==> src/rtl/stream_window_sum_pkg.sv <==
// Shared definitions for the window-sum stage and its output holding register.
// Holds the stream handshake bundle, the boolean constants and the width of
// the element counter that travels alongside every emitted window sum.
package stream_window_sum_pkg;

   localparam bit true  = 1'b1;
   localparam bit false = 1'b0;

   // Width of the per-window element count (windows are at most 255 long)
   localparam int CNT_W = 8;

   // Default element width of the upstream zip-add stream
   localparam int STREAM_W = 8;

   // Stream handshake bundle: payload plus valid/ready
   typedef struct packed {
      logic [STREAM_W-1:0] data;
      logic                valid;
      logic                ready;
   } stream_t;

endpackage

==> src/rtl/stream_out_reg.sv <==
// Single-entry output holding register for a valid/ready stream.
// A producer loads a new record whenever slot_free is high; the record is
// presented on out_data/out_valid until the consumer takes it. A load in the
// same cycle as a take overwrites the slot, so back-to-back records flow
// without a bubble.
// Ports:
//   clk, nrst        clock and synchronous active-low reset
//   load, load_data  write request and record from the producer
//   out_data         held record (keeps its value after being taken)
//   out_valid        held record is valid
//   out_ready        consumer accepts the held record
//   slot_free        a load this cycle will be stored
module stream_out_reg
   import stream_window_sum_pkg::*;
#(
   parameter int DATA_W = 24
) (
   input  logic              clk,
   input  logic              nrst,
   input  logic              load,
   input  logic [DATA_W-1:0] load_data,
   output logic [DATA_W-1:0] out_data,
   output logic              out_valid,
   input  logic              out_ready,
   output logic              slot_free
);

   logic [DATA_W-1:0] data_q, data_d;
   logic              valid_q, valid_d;

   // The slot can be written when it is empty or is being emptied this
   // cycle. A load is only honoured when the slot is free, which keeps the
   // presented record stable while the consumer is stalling.
   always_comb begin
      slot_free = !valid_q || out_ready;
      data_d    = data_q;
      valid_d   = valid_q;
      if (load && slot_free) begin
         data_d  = load_data;
         valid_d = true;
      end else if (valid_q && out_ready) begin
         valid_d = false;
      end
   end

   // Holding register; reset empties the slot and clears the payload
   always_ff @(posedge clk) begin
      if (!nrst) begin
         data_q  <= '0;
         valid_q <= false;
      end else begin
         data_q  <= data_d;
         valid_q <= valid_d;
      end
   end

   assign out_data  = data_q;
   assign out_valid = valid_q;

endmodule

==> src/rtl/stream_window_sum.sv <==
// Accumulates WINDOW consecutive elements of an unsigned input stream into a
// wider wrapping sum and emits one token per completed window, or per partial
// window when flush is pulsed. The token carries the sum and the number of
// elements it covers.
// Ports:
//   clk, nrst                       clock and synchronous active-low reset
//   sIn, sIn_valid, sIn_ready       input element stream
//   flush                           request to emit the current partial window
//   sOut, sOut_cnt                  window sum and its element count
//   sOut_valid, sOut_ready          output stream handshake
module stream_window_sum
   import stream_window_sum_pkg::*;
#(
   parameter int IN_N   = 8,
   parameter int OUT_N  = 16,
   parameter int WINDOW = 4
) (
   input  logic             clk,
   input  logic             nrst,
   input  logic [IN_N-1:0]  sIn,
   input  logic             sIn_valid,
   output logic             sIn_ready,
   input  logic             flush,
   output logic [OUT_N-1:0] sOut,
   output logic [CNT_W-1:0] sOut_cnt,
   output logic             sOut_valid,
   input  logic             sOut_ready
);

   localparam int REC_W = OUT_N + CNT_W;
   localparam logic [CNT_W-1:0] WINDOW_CNT = CNT_W'(WINDOW);

   logic [OUT_N-1:0] acc_q, acc_d;
   logic [CNT_W-1:0] cnt_q, cnt_d;
   logic             flush_pend_q, flush_pend_d;

   logic             slot_free;
   logic             accept;
   logic             flush_req;
   logic [OUT_N-1:0] sum_next;
   logic [CNT_W-1:0] cnt_next;
   logic             emit;
   logic [OUT_N-1:0] emit_sum;
   logic [CNT_W-1:0] emit_cnt;
   logic [REC_W-1:0] out_rec;

   // Window bookkeeping. Input is only taken while the output slot can
   // accept a token, so any accept is guaranteed to find room for a window
   // close or flush in the same cycle. A flush that arrives while the slot
   // is occupied is remembered and blocks input until it can be serviced,
   // so the flushed partial contains exactly the elements seen before it.
   always_comb begin
      sIn_ready    = slot_free && !flush_pend_q;
      accept       = sIn_valid && sIn_ready;
      flush_req    = flush || flush_pend_q;
      sum_next     = acc_q + OUT_N'(sIn);
      cnt_next     = cnt_q + CNT_W'(1);

      acc_d        = acc_q;
      cnt_d        = cnt_q;
      flush_pend_d = flush_pend_q;
      emit         = false;
      emit_sum     = '0;
      emit_cnt     = '0;

      if (accept) begin
         if (cnt_next == WINDOW_CNT) begin
            emit     = true;
            emit_sum = sum_next;
            emit_cnt = WINDOW_CNT;
            acc_d    = '0;
            cnt_d    = '0;
         end else begin
            acc_d = sum_next;
            cnt_d = cnt_next;
         end
      end

      // A flush after a same-cycle window close finds cnt_d already zero
      // and adds nothing; otherwise it emits the partial including any
      // element accepted this cycle.
      if (flush_req) begin
         if (slot_free) begin
            if (cnt_d != '0) begin
               emit     = true;
               emit_sum = acc_d;
               emit_cnt = cnt_d;
            end
            acc_d        = '0;
            cnt_d        = '0;
            flush_pend_d = false;
         end else begin
            flush_pend_d = true;
         end
      end
   end

   // Accumulator, element count and pending-flush state
   always_ff @(posedge clk) begin
      if (!nrst) begin
         acc_q        <= '0;
         cnt_q        <= '0;
         flush_pend_q <= false;
      end else begin
         acc_q        <= acc_d;
         cnt_q        <= cnt_d;
         flush_pend_q <= flush_pend_d;
      end
   end

   stream_out_reg #(
      .DATA_W(REC_W)
   ) u_out_reg (
      .clk       (clk),
      .nrst      (nrst),
      .load      (emit),
      .load_data ({emit_sum, emit_cnt}),
      .out_data  (out_rec),
      .out_valid (sOut_valid),
      .out_ready (sOut_ready),
      .slot_free (slot_free)
   );

   assign sOut     = out_rec[REC_W-1:CNT_W];
   assign sOut_cnt = out_rec[CNT_W-1:0];

endmodule

==> config.mk <==
export PLATFORM = asap7
export DESIGN_NAME = stream_window_sum
export DESIGN_NICKNAME = d
export VERILOG_FILES = /design/src/rtl/stream_window_sum_pkg.sv /design/src/rtl/stream_out_reg.sv /design/src/rtl/stream_window_sum.sv
export SDC_FILE = /design/constraint.sdc
export NUM_CORES = 1
export LEC_CHECK = 0
export BUFFER_PORTS_ARGS = -buffer_cell BUFx4_ASAP7_75t_R
export CAP_MARGIN = 20
export CORE_MARGIN = 1
export CORE_UTILIZATION = 50
export CORNER = BC
export CTS_BUF_LIST = BUFx4_ASAP7_75t_R BUFx8_ASAP7_75t_R
export CTS_CLUSTER_DIAMETER = 20
export DETAILED_ROUTE_END_ITERATION = 10
export PLACE_DENSITY = 0.71
export SLEW_MARGIN = 20
export SYNTH_ARGS = -nofsm -noshare
export SYNTH_HDL_FRONTEND = slang
export SYNTH_SLANG_ARGS = --single-unit
==> constraint.sdc <==
# times in ps, capacitances in fF
create_clock -name clk -period 430 [get_ports clk]
set_input_delay 21.5 -clock clk [delete_from_list [all_inputs] [get_ports clk]]
set_output_delay 21.5 -clock clk [all_outputs]
set_load 1 [all_outputs]
==> impl.org, run 1 <==
** Synthesis
- Total of flip-flops plus latches after synthesis :: 50
- Summed over all instances, the cell type with the most area after synthesis is DFFHQNx1.
- The cell count after synthesis came out at 370.
- After synthesis the cells add up to 46.6 um2.
- For this run, the number of Yosys warnings is 1.
- For this run, asynchronously set or reset flops after synthesis account for 0%.
- Leading cell types by total area after synthesis :: DFFHQNx1, AND2x2, XNOR2x2
- Sequential elements use 31.3% of the synthesized area.
- Syn nets :: 384
- Among all flip-flop cells after synthesis, the most frequent one is DFFHQNx1.
- Each instance of the synthesized netlist takes up on average 0.126 um2.
- Among all cell types in the netlist, the one instantiated most often is INVx1.
- Count of distinct cell types in the synthesized netlist :: 41
- In this run the biggest area consumer among cell types represents 31.3% of the synthesized area.
- Leading post-synthesis cells by instance count :: INVx1, DFFHQNx1, AND2x2

** Critical path
- STA classifies the critical path endpoint as a flop.
- Arrival time at the worst endpoint :: 332 ps
- Critical Path, Cell by Cell :: OA211x2, AND2x2, AO32x1, AO31x2, NAND2x1, OA21x2, AO22x1, AND2x2
- Most common cell on crit path :: AND2x2
- In this run the worst path has a maximum fanout of 23.
- Type of element launching the critical path :: flop
- Required time at the endpoint of the critical path :: 469 ps
- Worst setup path category :: flop to flop
- Cell with the largest stage delay on the worst path :: OA211x2
- Delay of the slowest cell on the worst path :: 59 ps

** Place
- In this run the tool buffered the top-level ports with 38 buffer cells.
- GPL Wtd Cong :: 0.578
- Sum of net half-perimeters after detailed placement :: 665 um

** Route
- Once detail routing completed, the nets flagged for antenna violations numbered 0.
- After the first detailed-routing iteration, the DRC count stood at 116.
- Pre-antenna DRT Iters :: 4
- WL per Instance :: 1.90 um
- Via count :: 3321
- After detailed routing, the number of remaining DRC violations is 0.
- Routed WL :: 893 um
- In the routed layout, each cell is associated on average with a via count of 7.07.

** Die
- For this configuration, the core starts out at a cell density of 51.3%.
- Die area :: 136 um2
- In this run the count of I/O pins placed on the die edge is 39.
- X dimension of the die :: 11.7 um
- Cell Rows :: 35
- Die height :: 11.7 um
- The total area inside the core boundary comes to 90.8 um2.

** Flow run
- The tool flagged a number of max-cap violations equal to 0.

** Clock network
- Root buf cell :: BUFx4
- Clock-pin slew on the worst setup and hold paths :: 22 ps
- Post-CTS timing repair inserted 0 buffers for setup.
- At the later pin of the worst-skew pair, clock insertion delay measures 45 ps.
- Post-CTS repair changed the size of 0 cells.
- CTS sink count :: 50
- Count of hold buffers inserted by post-cts repair :: 0
- H-tree depth :: 2
- Maximum root-to-sink buffer count :: 2
- TritonCTS built the clock tree.
- Total clock buffers created by CTS :: 5

** Cells and area
- NumNets Final :: 413
- Compared with the post-synthesis result, the final layout area differs by 11.5%.
- 0 antenna diodes ended up in the layout.
- Cells fill 57.2% of the core in the end.
- Fraction of layout instances using a drive strength above 1 :: 43.5%

** STA
- RSZ-0062 raised after global routing :: false
- On the final layout, the worst clock skew is 3.08 ps.
- Minimum clock period :: 293 ps
- Timing would allow up to 3420 MHz.
- Hold is met by 3.57 ps.
- Count of final max-slew check failures :: 0
- Final setup vio count :: 0
- At the pin with the least slew margin, the transition time is 94.1 ps.
- Total negative slack :: 0 ps
- Final number of hold-violating endpoints :: 0
- Slew HR :: 70.6%
- Tcrit/Tclk final :: 68.1%

** Pwr
- Leakage power of the design :: 34.8 nW
- Power after layout :: 364 uW
- In this run the power density over the cells is 7000 mW/mm2.
- Worst IR drop on VDD :: 0.00212 V

** Global routing
- M2 Track Usage GR :: 20.6%
- Entering global routing, the biggest net connects 25 pins.
- In the global route stage, M4 resource usage came out at 2.07%.
- Busiest layer in global routing :: M2
- M3 routing resource usage after global routing :: 15.3%
- Vias in the first global route :: 3014
- Overall routing resource usage :: 8.17%
- After global routing the overflow that remains totals 0.
- The first global-routing pass estimated 1.45 mm of wire.

** Hold path
- In this run the worst hold path is classified as input pin to flop.

** Status
- The run finished with clean final reports.
[kinds of logic after synthesis]
group	count (synthesis)	synth area share (%)
compound gates	91	25.7
xor+xnor	25	8.60
simple gates	125	24.2
flops	50	31.3
buf+inv	73	8.35
fa+ha+maj	6	1.85
[layer usage]
metal	vias to the layer above	wire (um)
M3	154	403
M4	24	73
M2	1811	397
M5	0	19
M1	1332	-
M6	0	0
M7	-	0
[flip-flops by register name, summed over array words and instances (netlist names)]
name,count
acc_q,16
cnt_q,8
flush_pend_q,1
u_out_reg.out_data,24
u_out_reg.out_valid,1
[through the flow]
step | instances | worst slack, ps | area [um2]
2_1_floorplan | 370 | 160 | 46.6
3_3_place_gp | 462 | 138 | 51.1
3_5_place_dp | 462 | 135 | 51.1
4_1_cts | 470 | 139 | 52.0
5_1_grt | 470 | 126 | 52.0
6_report | 470 | 137 | 52.0
[cells in the final DEF, fill, tap and decap left out, drive strengths merged, types with 7 or more instances in the layout]
master,Yosys,final
AND2,45,45
AND3,20,20
AND4,8,8
AO21,12,12
AO22,9,9
AO32,15,15
BUF,16,44
DFFHQN,50,50
INV,57,59
NAND2,9,9
NOR2,25,25
OA21,21,21
OAI22,7,7
XNOR2,19,19
[area by class of cell]
cell class | count | area, um2
fillers | 513 | 38.9
multi-input cells | 247 | 28.1
flip-flops and latches | 50 | 14.6
repair buffers | 38 | 3.88
inverters | 57 | 2.51
well taps | 70 | 2.04
clock buffers | 6 | 0.685
clock inverters | 2 | 0.146
[path summary, 6_finish.rpt]
path                         startpoint                endpoint  slack [ps]  cells after the start
setup reg to reg           flush_pend_q  u_out_reg.out_data[21]         137                      8
setup / recovery           flush_pend_q  u_out_reg.out_data[21]         137                      8
hold reg to reg   u_out_reg.out_data[8]   u_out_reg.out_data[8]          50                      2
hold / removal               sOut_ready            flush_pend_q           4                      3
[power by group]
part           total, mW  internal, mW  switching (mW)
combinational     0.0776        0.0378          0.0398
clock              0.102        0.0409          0.0606
sequential         0.185         0.181         0.00422
total              0.364         0.259           0.105
[critical path: cells and delay by family (launching register included)]
kind | cells | cell delay (ps)
flops | 1 | 50
simple gates | 3 | 78
compound gates | 5 | 149
(Power assumes the default switching activity.)
==> run 2, diff against run 1 <==
--- a/config.mk
+++ b/config.mk
@@ -5,6 +5,7 @@
 export SDC_FILE = /design/constraint.sdc
 export NUM_CORES = 1
 export LEC_CHECK = 0
+export ABC_AREA = 1
 export BUFFER_PORTS_ARGS = -buffer_cell BUFx4_ASAP7_75t_R
 export CAP_MARGIN = 20
 export CORE_MARGIN = 1
@@ -13,7 +14,7 @@
 export CTS_BUF_LIST = BUFx4_ASAP7_75t_R BUFx8_ASAP7_75t_R
 export CTS_CLUSTER_DIAMETER = 20
 export DETAILED_ROUTE_END_ITERATION = 10
-export PLACE_DENSITY = 0.71
+export PLACE_DENSITY = 0.74
 export SLEW_MARGIN = 20
 export SYNTH_ARGS = -nofsm -noshare
 export SYNTH_HDL_FRONTEND = slang
==> constraint.sdc (replaced) <==
# times in ps, capacitances in fF
create_clock -name clk -period 240 [get_ports clk]
set_input_delay 12 -clock clk [delete_from_list [all_inputs] [get_ports clk]]
set_output_delay 12 -clock clk [all_outputs]
set_load 1 [all_outputs]
==> run 2 against run 1 <==
Net effect:
- critical path depth up 6
- clock-buffer cell count stayed put
- first-iteration DRC count shrank 48%
- total power rose by 110%
- combinational power grew to 3.2 times the previous value
- cell area increased by 28%
==> impl.org, run 2 <==
** Hold path
- In this run the worst hold path is classified as input pin to flop.
- Hold Startpoint :: sOut_ready
- Worst Hold End :: u_out_reg.out_valid
- Depth of the worst hold-timing path :: 4 (+1)

** Pwr
- The worst-case vdd ir drop came to 0.00376 V (+77%).
- Power after layout :: 757 uW (+110%)
- Leakage power of the design :: 50.0 nW (+44%)
- Cell area power density :: 11400 mW/mm2 (+62%)

** Clock network
- Clk Latency, worst-skew pair :: 45 ps (about the same)
- Total clock buffers created by CTS :: 5 (unchanged)
- Clock-pin slew on the worst setup and hold paths :: 21 ps (about the same)
- The CTS sink count came to 50 (unchanged).
- H-tree depth :: 2 (unchanged)
- The buffer depth of the longest clock path came to 2 (unchanged).
- TritonCTS built the clock tree.
- In this run the clock root is driven by a BUFx4.

** Synthesis
- The biggest area contributor in the post-synthesis netlist is DFFHQNx1.
- Syn nets :: 425 (+11%)
- Leading cell types by total area after synthesis :: DFFHQNx1, NAND3x1, AOI21x1
- The compound-gate portion of the synthesized area was 20.1% (-5.5 points).
- The fraction of synthesized cell area taken by the top area cell type was 28.5% (-2.8 points).
- After synthesis, the largest family of logic cells by area is simple AND/OR/NAND/NOR gates.
- Synth Area per Inst :: 0.124 um2 (-1.2%)
- The post-synth design cell area is 51.1 um2 (+9.7%).
- The synthesis warning total came to 1 (unchanged).
- Leading post-synthesis cells by instance count :: INVx1, DFFHQNx1, NOR2x1
- The fraction of the mapped netlist area in adder cells is 0.399% (-1.4 points).
- The fraction of synthesized cell area in xor and xnor cells is 7.53% (-1.1 points).
- In the post-synthesis netlist, the cell with the most instances is INVx1.
- The share of async-settable or async-resettable flops after synthesis came to 0% (unchanged).
- Synthesized instance count :: 411 (+11%)
- The sequential element share of the synthesized area came to 28.5% (-2.8 points).
- Count of distinct cell types in the synthesized netlist :: 28 (-32%)
- Basic-gate share of the synthesized area counting and, or, nand and nor cells :: 34.3% (+10 points)
- Among all flip-flop cells after synthesis, the most frequent one is DFFHQNx1.
- Total of flip-flops plus latches after synthesis :: 50 (unchanged)

** Cells and area
- The ratio of cells with drive above 1 in the final layout is 41.5% (-2.0 points).
- Leading cell type in the layout, fill and taps excluded :: INVx1
- Non-filler instance count after layout :: 590 (+26%)
- The library cells used most frequently in the layout, excluding fill and tap cells, are INVx1, BUFx3, DFFHQNx1.
- Number of antenna diodes :: 0 (unchanged)
- The final-stage net count is 529 (+28%).
- Flip-flop count of the largest register after layout :: 24 (unchanged)
- Cell area after layout :: 66.6 um2 (+28%)
- From synthesis to final layout, the design area changed by 30.3%.

** STA
- Slew HR :: 75.6% (+4.9 points)
- The clock tree skew after final layout came to 2.61 ps (-0.472 ps).
- RSZ-0062 raised after global routing :: true
- FMAX :: 4190 MHz (+22%)
- The number of hold violations in the final report was 0 (unchanged).
- Pin slew with the least headroom to its limit :: 78.2 ps (-15.8 ps)
- The final sum of negative setup slack came to 0 ps (unchanged).
- Count of final max-slew check failures :: 0 (unchanged)
- Worst hold slack across all endpoints :: 6.74 ps (+3.17 ps)
- Minimum clock period :: 239 ps (-53.7 ps)
- The total of endpoints with negative setup slack in the final report was 0 (unchanged).
- The post-route clock period utilization is 99.6% (+31 points).

** Route
- Number of routed nets with antenna violations :: 0 (unchanged)
- The final routed wirelength across all metal layers was 919 um (+2.9%).
- The number of vias per cell after detailed routing came to 5.97 (-15%).
- Via count :: 3524 (+6.1%)
- Number of remaining DRC errors :: 0 (unchanged)
- The average wire length per cell after detail routing came to 1.56 um (-18%).
- Pre-antenna DRT Iters :: 4 (unchanged)
- Starting DRT DRC Count :: 60 (-48%)

** Global routing
- M2 Track Usage GR :: 17.9% (-2.8 points)
- The total congestion overflow is 0 (unchanged).
- Busiest layer in global routing :: M2
- The maximum number of pins on one net before global-route repair came to 25 (unchanged).
- The global-route M3 utilization was 15.8% (+0.54 points).
- Overall routing resource usage :: 7.84% (-0.33 points)
- First-pass GRT wire length :: 1.52 mm (+4.8%)
- The number of global-route vias before repair came to 3411 (+13%).
- The M4 demand-to-capacity share in global routing came to 2.49% (+0.42 points).

** Critical path
- The flop-to-flop setup slack was 1 ps (-136 ps).
- Among all stages on the critical path, the largest delay is contributed by DFFHQNx1.
- The length in cells of the worst reg-to-reg path came to 14 (+6).
- STA classifies the critical path startpoint as a flop.
- Worst flop-to-flop path startpoint :: u_out_reg.out_valid
- The count of buffer and inverter cells on the critical path was 3 (+3).
- Family with the most delay on the worst path :: simple AND/OR/NAND/NOR gates
- End of the worst register-to-register path :: u_out_reg.out_data[19]
- The worst setup path is of the flop to flop kind.
- Critical Path, Cell by Cell :: NOR2x2, NOR2x2, NAND2x2, BUFx6f, OAI21x1, NAND2x2, NAND2x2, NOR2x2, NAND3x1, OAI21x1, BUFx6f, BUFx12f, NAND3x1, AOI21x1
- The data arrival time of the worst path was 271 ps (-60 ps).
- The peak per-stage delay on the critical path is 47 ps (-12 ps).
- Maximum fanout along the worst path :: 7 (-70%)
- Worst Setup SP :: u_out_reg.out_valid
- Worst Setup End Kind :: flop
- The endpoint required time on the critical path came to 272 ps (-197 ps).

** Place
- The last weighted congestion value of the routability-driven placer is 0.523 (-9.5%).
- The total half-perimeter wirelength after legalization and detailed placement was 735 um (+11%).
- The post-place instance area came to 62.5 um2 (+22%).
- The number of instances in the placed design was 559 (+21%).
- Port-buffer cells :: 38 (unchanged)

** Die
- The total die area was 147 um2 (+8.0%).
- The count of boundary I/O pins is 39 (unchanged).
- The placeable core region was 100 um2 (+10%).
- The initial core utilization is 51.0% (-0.36 points).
- The row count is 37 (+5.7%).
- Die height :: 12.1 um (+3.9%)
- X dimension of the die :: 12.1 um (+3.9%)

** Status
- Status :: complete, no violations

** Flow run
- Number of max-capacitance violations reported :: 0 (unchanged)
-- run 2: cell count changes after synthesis, sizes merged, moves of 15 or more --
cell   delta
OA21     -16
AO32     -15
AND3     -16
NAND2    +37
AOI21    +42
NAND3    +31
OAI21    +23
AND2     -24
NOR2     +29
-- run 2: cell families (layout without fill, tap and decap cells) --
group / after synthesis / in the layout
simple gates: 166 / 166
compound gates: 87 / 87
flops: 50 / 50
buf+inv: 83 / 188
xor+xnor: 24 / 24
fa+ha+maj: 1 / 1
-- run 2: routing by layer --
| layer | up-vias | wire (um) |
|---|---|---|
| M1 | 1479 | - |
| M2 | 1910 | 371 |
| M3 | 111 | 462 |
| M4 | 24 | 63 |
| M5 | 0 | 21 |
| M6 | 0 | 0 |
| M7 | - | 0 |
-- run 2: stage by stage --
stage	worst slack [ps]	util [%]
CTS	-0.352	63.6
global route	-8.31	66.4
floorplan	-12.1	-
detailed placement	-4.24	62.3
global placement	0.190	62.3
finish	1.07	66.4
-- run 2: worst register-to-register path: cells and delay by family (launching register included) --
family                 cells  stage delay, ps
AOI/OAI and AO/OA          3              33
DFF                        1              47
and+or+nand+nor            8              93
buffers and inverters      3              54
-- run 2: worst max path at each step --
stage | end | slack (ps) | cells past startpoint
finish | u_out_reg.out_data[19] | 1 | 14
global route | u_out_reg.out_data[19] | -8 | 14
CTS | u_out_reg.out_data[17] | -0.4 | 12
detailed placement | u_out_reg.out_data[20] | -4 | 14
global placement | u_out_reg.out_data[22] | 0.2 | 14
floorplan | u_out_reg.out_data[22] | -12 | 13
-- run 2: area by class of cell --
type / instances / area, um2
repair buffers: 113 / 11.8
multi-input cells: 278 / 34.3
inverters: 67 / 3.02
well taps: 74 / 2.16
flip-flops and latches: 50 / 14.6
fillers: 505 / 33.7
clock buffers: 6 / 0.612
clock inverters: 2 / 0.160
-- run 2: power breakdown --
group | leakage (nW) | switching, mW | total, mW | internal, mW
Clock | 0.571 | 0.109 | 0.174 | 0.0652
Combinational | 41.2 | 0.137 | 0.249 | 0.113
Sequential | 8.22 | 0.00587 | 0.333 | 0.327
Total | 50.0 | 0.252 | 0.757 | 0.505
-- run 2: what timing repair did --
action / 4_1_cts / 5_1_grt
setup endpoints to repair: 19 / 26
pin swaps: 6 / 24
endpoints found under the hold margin: 5 / 2
hold buffers: 3 / 1
gates resized for setup: 4 / 12
setup buffers: 1 / 18
